File: config.mk
export PLATFORM = asap7
export DESIGN_NAME = asynchronous_fifo_flat
export DESIGN_NICKNAME = d
export VERILOG_FILES = /design/src/rtl/asynchronous_fifo_if.sv /design/src/rtl/asynchronous_fifo.sv /design/src/flat_wrapper.sv
export SDC_FILE = /design/constraint.sdc
export NUM_CORES = 1
export LEC_CHECK = 0
export ABC_AREA = 1
export BUFFER_PORTS_ARGS = -buffer_cell BUFx2_ASAP7_75t_R
export CELL_PAD_IN_SITES_DETAIL_PLACEMENT = 0
export CELL_PAD_IN_SITES_GLOBAL_PLACEMENT = 2
export CORE_ASPECT_RATIO = 0.7
export CORE_MARGIN = 1
export CORE_UTILIZATION = 40
export CORNER = TC
export DETAILED_ROUTE_END_ITERATION = 8
export PLACE_DENSITY = 0.88
export SLEW_MARGIN = 15
export SYNTH_ARGS = -nofsm -noshare
export SYNTH_HDL_FRONTEND = slang
export SYNTH_SLANG_ARGS = --single-unit
File: constraint.sdc
# times in ps, capacitances in fF
create_clock -name wr_clk -period 860 [get_ports wr_clk]
set_input_delay 172 -clock wr_clk [delete_from_list [all_inputs] [get_ports wr_clk]]
set_output_delay 172 -clock wr_clk [all_outputs]
set_load 3 [all_outputs]
File: src/rtl/asynchronous_fifo_if.sv
// Handshake and status bundle between a producer/consumer (master) and the FIFO (slave).
interface asynchronous_fifo_if #(
  parameter int DATA_WIDTH = 8
);
  logic                  wr_enb;
  logic                  rd_enb;
  logic [DATA_WIDTH-1:0] input_data;
  logic [DATA_WIDTH-1:0] output_data;
  logic                  full;
  logic                  almost_full;
  logic                  half_full;
  logic                  almost_empty;
  logic                  empty;

  modport master (
    output wr_enb, rd_enb, input_data,
    input  output_data, full, almost_full, half_full, almost_empty, empty
  );

  modport slave (
    input  wr_enb, rd_enb, input_data,
    output output_data, full, almost_full, half_full, almost_empty, empty
  );
endinterface

File: src/rtl/asynchronous_fifo.sv
// Single-clock FIFO with wrap-bit pointers, registered read data and fill-level flags.
module asynchronous_fifo #(
  parameter int DATA_WIDTH = 8,
  parameter int DEPTH      = 16,
  parameter int ADDR_WIDTH = 4
) (
  input  logic               wr_clk,
  input  logic               rstn,
  asynchronous_fifo_if.slave bus
);

  localparam logic [ADDR_WIDTH:0] LVL_ONE  = (ADDR_WIDTH+1)'(1);
  localparam logic [ADDR_WIDTH:0] LVL_AF   = (ADDR_WIDTH+1)'(DEPTH-1);
  localparam logic [ADDR_WIDTH:0] LVL_HALF = (ADDR_WIDTH+1)'(DEPTH/2);

  logic [DATA_WIDTH-1:0] mem [DEPTH];
  logic [ADDR_WIDTH:0]   wr_ptr;
  logic [ADDR_WIDTH:0]   rd_ptr;
  logic [ADDR_WIDTH:0]   level;
  logic                  empty_c;
  logic                  full_c;
  logic                  wr_acc_p0;
  logic                  rd_acc_p0;
  logic [DATA_WIDTH-1:0] rd_data_p1;

  // The wrap bit makes full and empty distinguishable when the address bits match.
  assign level   = wr_ptr - rd_ptr;
  assign empty_c = (wr_ptr == rd_ptr);
  assign full_c  = (wr_ptr[ADDR_WIDTH-1:0] == rd_ptr[ADDR_WIDTH-1:0]) &&
                   (wr_ptr[ADDR_WIDTH] != rd_ptr[ADDR_WIDTH]);

  assign wr_acc_p0 = bus.wr_enb && !full_c;
  assign rd_acc_p0 = bus.rd_enb && !empty_c;

  // Stage p0 -> p1: storage write, pointer advance and registered read data.
  always_ff @(posedge wr_clk) begin
    if (wr_acc_p0) begin
      mem[wr_ptr[ADDR_WIDTH-1:0]] <= bus.input_data;
    end
  end

  always_ff @(posedge wr_clk or negedge rstn) begin
    if (!rstn) begin
      wr_ptr     <= '0;
      rd_ptr     <= '0;
      rd_data_p1 <= '0;
    end else begin
      if (wr_acc_p0) begin
        wr_ptr <= wr_ptr + 1'b1;
      end
      if (rd_acc_p0) begin
        rd_data_p1 <= mem[rd_ptr[ADDR_WIDTH-1:0]];
        rd_ptr     <= rd_ptr + 1'b1;
      end
    end
  end

  assign bus.output_data  = rd_data_p1;
  assign bus.empty        = empty_c;
  assign bus.full         = full_c;
  assign bus.almost_full  = (level == LVL_AF);
  assign bus.half_full    = (level >= LVL_HALF);
  assign bus.almost_empty = (level == LVL_ONE);

endmodule

File: src/flat_wrapper.sv
// flat-port wrapper written by rule: the top's interface ports become plain ports
module asynchronous_fifo_flat 
#(
  parameter int DATA_WIDTH = 8,
  parameter int DEPTH      = 16,
  parameter int ADDR_WIDTH = 4
)
  (wr_clk, rstn, bus_wr_enb, bus_rd_enb, bus_input_data, bus_output_data, bus_full, bus_almost_full, bus_half_full, bus_almost_empty, bus_empty);
  asynchronous_fifo_if #(.DATA_WIDTH(DATA_WIDTH)) bus_i ();
  input  logic wr_clk;
  input  logic rstn;
  input wire logic [$bits(bus_i.wr_enb)-1:0] bus_wr_enb;
  input wire logic [$bits(bus_i.rd_enb)-1:0] bus_rd_enb;
  input wire logic [$bits(bus_i.input_data)-1:0] bus_input_data;
  output wire logic [$bits(bus_i.output_data)-1:0] bus_output_data;
  output wire logic [$bits(bus_i.full)-1:0] bus_full;
  output wire logic [$bits(bus_i.almost_full)-1:0] bus_almost_full;
  output wire logic [$bits(bus_i.half_full)-1:0] bus_half_full;
  output wire logic [$bits(bus_i.almost_empty)-1:0] bus_almost_empty;
  output wire logic [$bits(bus_i.empty)-1:0] bus_empty;
  assign bus_i.wr_enb = bus_wr_enb;
  assign bus_i.rd_enb = bus_rd_enb;
  assign bus_i.input_data = bus_input_data;
  assign bus_output_data = bus_i.output_data;
  assign bus_full = bus_i.full;
  assign bus_almost_full = bus_i.almost_full;
  assign bus_half_full = bus_i.half_full;
  assign bus_almost_empty = bus_i.almost_empty;
  assign bus_empty = bus_i.empty;
  asynchronous_fifo #(.DATA_WIDTH(DATA_WIDTH), .DEPTH(DEPTH), .ADDR_WIDTH(ADDR_WIDTH)) u_core (.wr_clk(wr_clk), .rstn(rstn), .bus(bus_i));
endmodule
==> results.json, run 1 <==
{
  "required_ps": 688,
  "fin_tns_setup_ps": 0,
  "p_leak_nw": 102.4,
  "cp_max_fo": 17,
  "cts.sinks": 146,
  "worstSetupEndpointType": "output port",
  "tightest_slew_ps": 230.6,
  "synthArstFlopShare_pct": 12.33,
  "synth_top_area_share_pct": 27.64,
  "cts_setup_buffers": 0,
  "wl_per_cell_um": 2.527,
  "core-area_um2": 331.5,
  "period_needed_ps": 606.7,
  "num_rows": 56,
  "via_per_inst": 7.439,
  "syn_area_um2": 135.0,
  "crit_type": "reg2out",
  "area_delta_synth_final_pct": 4.740,
  "cts-buffers-inserted": 17,
  "fin_skew_ps": 17.77,
  "dieArea_um2": 416.3,
  "grt_max_degree": 39,
  "num_antenna_cells": 0,
  "drv_slew": 0,
  "cts.clk_slew.worst_paths_ps": 13,
  "synth_flop_cell": "DFFHQNx1",
  "gp_congestion": 0.5487,
  "drive_gt1_share_pct": 14.23,
  "ys_ff_latch": 146,
  "synth-seq-area-share_pct": 32.69,
  "max_slew_margin_pct": 27.94,
  "wl_m2_um": 1347,
  "yosysMostFrequentCell": "INVx1",
  "fmax_mhz": 1648,
  "final_util_pct": 42.67,
  "r2r_cells": 8,
  "status": "finished, final reports clean",
  "yosys-top-cells-area": "DFFHQNx1 28%, NAND3x1 15%, OAI21x1 12%, NAND2x1 8.7%, INVx1 5.2%",
  "grt_pass1_wl_um": 4391,
  "cts_resized": 0,
  "start_kind": "register",
  "initial_utilization_pct": 40.74,
  "cts_root_buffer": "BUFx8",
  "cpPeakStageDelay_ps": 139,
  "yosys.area.top_type": "DFFHQNx1",
  "htree_levels": 4,
  "syn_inst": 1042,
  "drc_errors": 0,
  "ir_drop_mv": 5.688,
  "yosys.cell_types.count": 32,
  "drt-total-wl_um": 2911,
  "worst_hold_path_type": "reg2reg",
  "die_h_um": 17.37,
  "finalSetupViolations": 0,
  "wl_m3_um": 1327,
  "max_cap_viol_count": 0,
  "syn_area_per_cell_um2": 0.1296,
  "cp_slowest_cell": "DFFASRHQNx1",
  "dr_wl_m4_um": 205,
  "portBuffers": 24,
  "n_fill_cell": 1592,
  "grt_usage_pct": 8.669,
  "hold_buffers": 0,
  "overflow": 0,
  "dpl.hpwl_um": 1751,
  "synth_common_cells": "159 x INVx1, 142 x OAI21x1, 135 x NAND2x1, 129 x NAND3x1, 128 x DFFHQNx1",
  "rsz0062_at_grt": "no",
  "yosysWarnings": 1,
  "min_path_cells": 3,
  "ant_nets": 0,
  "p_per_area_mw_per_mm2": 10230,
  "num_vias": 8570,
  "clk_latency_ps": 89,
  "crit_chain": "INVx1 -> FAx1 -> NAND2x1 -> NOR3x1 -> OA21x2 -> BUFx2",
  "multi_input_area_um2": 75.58,
  "arrival_ps": 435,
  "nNetsFinal": 1041,
  "clock_path_buffers": 2,
  "regArea_um2": 44.15,
  "drt_first_pass_iters": 4,
  "layout_worst_path_cycle_share_pct": 70.55,
  "cts_tree": "built",
  "grt_pass1_vias": 7495,
  "die_w_um": 23.96,
  "drt-initial-drc-count": 164,
  "finalHoldViolCount": 0,
  "pin_count": 25
}
-- area by class of cell --
cell class / instances / area share (%)
multi-input combinational: 644 / 53.44
clock inverter: 5 / 0.2577
tie: 18 / 0.5566
inverter: 160 / 4.979
tap: 112 / 2.309
clock buffer: 27 / 5.020
timing repair buffer: 40 / 2.227
sequential: 146 / 31.21
-- worst paths after layout --
| kind | startpoint | end | slack [ps] |
|---|---|---|---|
| setup / recovery | u_core.rd_ptr[2]$_DFFE_PN0P_ | bus_almost_full | 253 |
| hold / removal | u_core.mem[12][4]$_DFFE_PP_ | u_core.mem[12][4]$_DFFE_PP_ | 62 |
| setup reg to reg | u_core.rd_ptr[2]$_DFFE_PN0P_ | u_core.mem[2][7]$_DFFE_PP_ | 359 |
| hold reg to reg | u_core.mem[12][4]$_DFFE_PP_ | u_core.mem[12][4]$_DFFE_PP_ | 62 |
| max in group asynchronous | rstn | u_core.bus.output_data[2]$_DFFE_PN0P_ | 723 |
| min in group asynchronous | rstn | u_core.bus.output_data[0]$_DFFE_PN0P_ | 106 |
-- flip-flops by register name, summed over array words and instances, names as in the netlist --
register / flops
u_core.mem: 128
u_core.wr_ptr: 5
u_core.bus.output_data: 8
u_core.rd_ptr: 5
-- logic make-up after synthesis --
group | share of synthesized area [%]
flops | 32.69
buf+inv | 11.30
compound gates | 24.02
xor+xnor | 1.825
fa+ha+maj | 0.3995
other cells | 0.03239
simple gates | 29.72
-- per-layer routing --
layer | part of all wire, % | global-route usage (%) | vias up
M4 | 7.0 | 2.357 | 35
M2 | 46 | 22.75 | 4856
M3 | 46 | 15.81 | 402
M1 | - | - | 3277
M6 | 0 | 0 | 0
M7 | 0 | 0 | -
M5 | 1.1 | 1.442 | 0
-- metrics by stage --
stage	setup WS, ps	power [W]	cells	area (µm²)	hold WS (ps)
4_1_cts	251.5	0.001450	1152	141.4	62.02
3_3_place_gp	339.9	0.001182	1120	134.0	61.72
5_1_grt	235.5	0.001497	1152	141.4	64.31
3_5_place_dp	339.1	0.001186	1120	134.0	61.69
2_1_floorplan	350.0	0.001124	1059	135.8	60.08
6_report	253.3	0.001446	1152	141.4	61.58
-- power by group --
| group | leakage, nW | total (W) | switching [W] | internal (W) |
|---|---|---|---|---|
| sequential | 32.4 | 0.000432 | 0.0000553 | 0.000376 |
| clock | 11.4 | 0.000267 | 0.0000928 | 0.000174 |
| combinational | 58.6 | 0.000748 | 0.000501 | 0.000247 |
| total | 102 | 0.00145 | 0.000649 | 0.000797 |
-- placed cells by master (no fill, tap or decap), types with 17 or more instances in the layout --
cell         count
TIEHIx1         18
BUFx2           25
DFFASRHQNx1     18
AO21x1          61
NAND2x1        135
NOR2x1          20
OA21x2          19
OAI21x1        142
AOI21x1         52
AND2x2          19
NAND3x1        129
NAND2x2         17
DFFHQNx1       128
INVx1          157
-- critical path: cells and delay by family, from the launching register on --
| kind | cells | cell delay [ps] |
|---|---|---|
| AO/OA/AOI/OAI | 1 | 21 |
| adder cells (fa/ha/maj) | 1 | 73 |
| AND/OR/NAND/NOR | 2 | 44 |
| buffers and inverters | 2 | 77 |
| flip-flops | 1 | 139 |
Power figures use the tool's default switching activity.
==> run 2: changes to the inputs <==
- clock period: 860 -> 580 ps (I/O delays scaled with it)
==> results.json, run 2 (synthesis gave the netlist of run 1 again) <==
{
  "htree_levels": 4,
  "ir_drop_mv": 8.439,
  "crit_type": "reg2out",
  "rsz0062_at_grt": "no",
  "cts.sinks": 146,
  "cts-buffers-inserted": 17,
  "finalHoldViolCount": 0,
  "largest_reg_flops": 128,
  "grt_pass1_vias": 7463,
  "cts_tree": "built",
  "dieArea_um2": 416.3,
  "multi_input_area_um2": 75.58,
  "period_needed_ps": 548.9,
  "cts_resized": 0,
  "worst_hold_path_type": "in2async",
  "most-common-layout-cells": "157 x INVx1, 142 x OAI21x1, 135 x NAND2x1, 129 x NAND3x1, 128 x DFFHQNx1",
  "wl_per_cell_um": 2.558,
  "nNetsFinal": 1048,
  "layout_worst_path_cycle_share_pct": 94.64,
  "p_leak_nw": 104.3,
  "fmax_mhz": 1822,
  "status": "finished, final reports clean",
  "gp_congestion": 0.5430,
  "n_fill_cell": 1619,
  "worst_slack_ps": 31.07,
  "pin_count": 25,
  "required_ps": 464,
  "rr_endpoint": "u_core.mem[2][4]$_DFFE_PP_",
  "grt_max_degree": 37,
  "portBuffers": 24,
  "hold_buffers": 0,
  "fin_tns_setup_ps": 0,
  "max_cap_viol_count": 0,
  "p_per_area_mw_per_mm2": 15140,
  "r2r_cells": 8,
  "layout_commonest_cell": "INVx1",
  "cts_root_buffer": "BUFx8",
  "max_slew_margin_pct": 33.83,
  "drt-initial-drc-count": 150,
  "clock_path_buffers": 2,
  "holdWs_ps": 51.30,
  "rrSetupSlack_ps": 151,
  "cp_max_fo": 7,
  "overflow": 0,
  "finalSetupViolations": 0,
  "tightest_slew_ps": 211.7,
  "num_rows": 56,
  "drv_slew": 0,
  "num_antenna_cells": 0,
  "r2r-start": "u_core.wr_ptr[2]$_DFFE_PN0P_",
  "initial_utilization_pct": 40.74,
  "arrival_ps": 433,
  "die_h_um": 17.37,
  "area_delta_synth_final_pct": 5.410,
  "cts.clk_slew.worst_paths_ps": 12,
  "grt_pass1_wl_um": 4411,
  "drive_gt1_share_pct": 14.64,
  "ant_nets": 0,
  "grt_usage_pct": 8.711,
  "dpl.hpwl_um": 1792,
  "drt_first_pass_iters": 4,
  "start_kind": "register",
  "die_w_um": 23.96,
  "num_vias": 8611,
  "drc_errors": 0,
  "regArea_um2": 44.15,
  "drt-total-wl_um": 2960,
  "dp_slack_ps": 114.5,
  "core-area_um2": 331.5,
  "worstSetupEndpointType": "output port",
  "clk_latency_ps": 78,
  "fin_skew_ps": 6.122,
  "cts_setup_buffers": 0,
  "via_per_inst": 7.443
}
[run 2: where the power goes]
group	switching, W	internal, W	leakage [nW]
Combinational	0.000750	0.000373	60.5
Sequential	0.0000791	0.000558	32.4
Clock	0.000132	0.000263	11.4
[run 2: layer usage]
metal	vias up	global-route usage (%)	wire, µm
M5	0	1.109	24
M4	24	2.155	232
M1	3287	-	-
M7	-	0	0
M2	4946	23.03	1329
M3	354	16.17	1373
M6	0	0	0
[run 2: critical path, cell delays in order, from the launching register on]
cell and delay [ps]:
DFFASRHQNx1 88, INVx1 37, NOR2x1 21, FAx1 35, INVx1 22, FAx1 62
NAND2x1 25, NOR3x1 20, OA21x2 21, BUFx2 23
[run 2: cell type report]
type | instances | share of cell area (%)
sequential | 146 | 31.01
inverter | 160 | 4.947
timing repair buffer | 47 | 2.888
tap | 112 | 2.294
tie | 18 | 0.5531
multi-input combinational | 644 | 53.10
clock buffer | 30 | 5.203
[run 2: worst max path at each step]
stage | start | to | slack (ps) | depth (start not counted)
2_1_floorplan | u_core.rd_ptr[0]$_DFFE_PN0P_ | bus_almost_full | 126 | 9
3_3_place_gp | u_core.wr_ptr[0]$_DFFE_PN0P_ | bus_almost_full | 118 | 9
3_5_place_dp | u_core.wr_ptr[0]$_DFFE_PN0P_ | bus_almost_full | 115 | 9
4_1_cts | u_core.wr_ptr[0]$_DFFE_PN0P_ | bus_almost_full | 30 | 9
5_1_grt | u_core.wr_ptr[0]$_DFFE_PN0P_ | bus_almost_full | 9 | 9
6_report | u_core.wr_ptr[0]$_DFFE_PN0P_ | bus_almost_full | 31 | 9
[run 2: metrics by stage]
step	util [%]	power [W]	instances	cell area, µm²
floorplan	-	0.001666	1059	135.8
global placement	40.71	0.001764	1127	134.9
detailed placement	40.71	0.001769	1127	134.9
CTS	42.94	0.002161	1157	142.3
global route	42.94	0.002231	1157	142.3
finish	42.94	0.002156	1157	142.3
==> run 3: changes to the inputs <==
- RECOVER_POWER: default -> 25
==> results.json, run 3 (synthesis gave the netlist of run 1 again) <==
{
  "status": "finished, final reports clean",
  "layout_commonest_cell": "INVx1",
  "pin_count": 25,
  "dp_slack_ps": 114.5,
  "layout_worst_path_cycle_share_pct": 94.74,
  "cp_num_buf_inv": 3,
  "cp_slowest_cell": "DFFASRHQNx1",
  "switchingPower_w": 0.0009611,
  "grt_pass1_wl_um": 4411,
  "p_comb_share_pct": 52.1,
  "fin_skew_ps": 5.864,
  "swShare_pct": 44.60,
  "num_antenna_cells": 0,
  "rrSetupSlack_ps": 111,
  "nNetsFinal": 1048,
  "drive_gt1_share_pct": 14.55,
  "cts-buffers-inserted": 17,
  "crit_chain": "INVx1 -> NOR2x1 -> FAx1 -> INVx1 -> FAx1 -> NAND2x1 -> NOR3x1 -> OA21x2 -> BUFx2",
  "gp_congestion": 0.5430,
  "p_leak_nw": 104.1,
  "num_vias": 8618,
  "clk_latency_ps": 78,
  "required_ps": 464,
  "cts.sinks": 146,
  "stdcell_area_um2": 142.2,
  "overflow": 0,
  "grt_pass1_vias": 7463,
  "die_w_um": 23.96,
  "crit_type": "reg2out",
  "p_per_area_mw_per_mm2": 15150,
  "finalHoldViolCount": 0,
  "finalSetupViolations": 0,
  "most-common-layout-cells": "157 x INVx1, 142 x OAI21x1, 135 x NAND2x1, 129 x NAND3x1, 128 x DFFHQNx1",
  "arrival_ps": 433,
  "drv_slew": 0,
  "area_delta_synth_final_pct": 5.333,
  "drt-total-wl_um": 2962,
  "ant_nets": 0,
  "fin_tns_setup_ps": 0,
  "wl_per_cell_um": 2.560,
  "num_rows": 56,
  "max_cap_viol_count": 0,
  "grt_usage_pct": 8.711,
  "cts_setup_buffers": 0,
  "drt_first_pass_iters": 4,
  "cts.clk_slew.worst_paths_ps": 12,
  "worstSetupEndpointType": "output port",
  "start_kind": "register",
  "drc_errors": 0,
  "fmax_mhz": 1820,
  "cts_resized": 0,
  "dpl.hpwl_um": 1792,
  "clock_power_share_pct": 18.3,
  "cp_max_fo": 7,
  "period_needed_ps": 549.5,
  "largest_reg_flops": 128,
  "drt-initial-drc-count": 147,
  "rsz0062_at_grt": "no",
  "grt_max_degree": 37,
  "clock_path_buffers": 2,
  "die_h_um": 17.37,
  "dieArea_um2": 416.3,
  "intPower_w": 0.001194,
  "seq_power_share_pct": 29.6,
  "core-area_um2": 331.5,
  "worst_slack_ps": 30.53,
  "tightest_slew_ps": 211.7,
  "cpLargestDelayFamily": "adder cells",
  "worst_hold_path_type": "in2async",
  "via_per_inst": 7.449,
  "placed_area_um2": 134.9,
  "initial_utilization_pct": 40.74,
  "htree_levels": 4,
  "final_util_pct": 42.91,
  "cpPeakStageDelay_ps": 88,
  "max_slew_margin_pct": 33.83,
  "cts_root_buffer": "BUFx8",
  "hold_buffers": 0,
  "portBuffers": 24,
  "ir_drop_mv": 8.407,
  "cts_tree": "built"
}
[run 3: path summary, 6_finish.rpt]
| check | depth (start not counted) | startpoint | to |
|---|---|---|---|
| hold / removal | 1 | rstn | u_core.bus.output_data[0]$_DFFE_PN0P_ |
| setup reg to reg | 8 | u_core.wr_ptr[2]$_DFFE_PN0P_ | u_core.mem[2][4]$_DFFE_PP_ |
| max in group asynchronous | 1 | rstn | u_core.wr_ptr[2]$_DFFE_PN0P_ |
| hold reg to reg | 3 | u_core.mem[6][1]$_DFFE_PP_ | u_core.mem[6][1]$_DFFE_PP_ |
| setup / recovery | 9 | u_core.wr_ptr[0]$_DFFE_PN0P_ | bus_almost_full |
| min in group wr_clk | 3 | u_core.mem[6][1]$_DFFE_PP_ | u_core.mem[6][1]$_DFFE_PP_ |
[run 3: layer usage]
metal  global-route usage, %  wire length (µm)
M2                     23.03              1331
M3                     16.17              1372
M4                     2.155               233
M5                     1.109                24
M6                         0                 0
M7                         0                 0
[run 3: area by class of cell]
class | count | area (µm²)
inverter | 160 | 7.042
timing repair buffer | 47 | 4.068
multi-input combinational | 644 | 75.52
sequential | 146 | 44.15
tie | 18 | 0.7873
tap | 112 | 3.266
fill | 1620 | 189.2
clock buffer | 30 | 7.407
[run 3: worst reg2reg max path, stage by stage (launching register included)]
cell         delay (ps)
DFFASRHQNx1          99
XOR2x2               49
NOR2x1               17
NAND2x1              16
OAI21x1              54
NOR2x1              109
BUFx6f               66
NAND3x1              39
NAND2x1              13
[run 3: power groups by stage]
stage                     sequential, W  combinational [W]  clock [W]
after floorplan                0.000622            0.00104          0
after CTS                      0.000638            0.00113   0.000397
after global routing           0.000645            0.00118   0.000408
after global placement         0.000646            0.00112          0
final                          0.000637            0.00112   0.000395
after detailed placement       0.000647            0.00112          0
[run 3: per-stage QoR]
stage / hold slack (ps) / power [W] / instances
3_5_place_dp: 61.56 / 0.001769 / 1127
6_report: 51.12 / 0.002155 / 1157
2_1_floorplan: 60.08 / 0.001666 / 1059
5_1_grt: 48.79 / 0.002229 / 1157
4_1_cts: 48.79 / 0.002161 / 1157
3_3_place_gp: 61.08 / 0.001764 / 1127
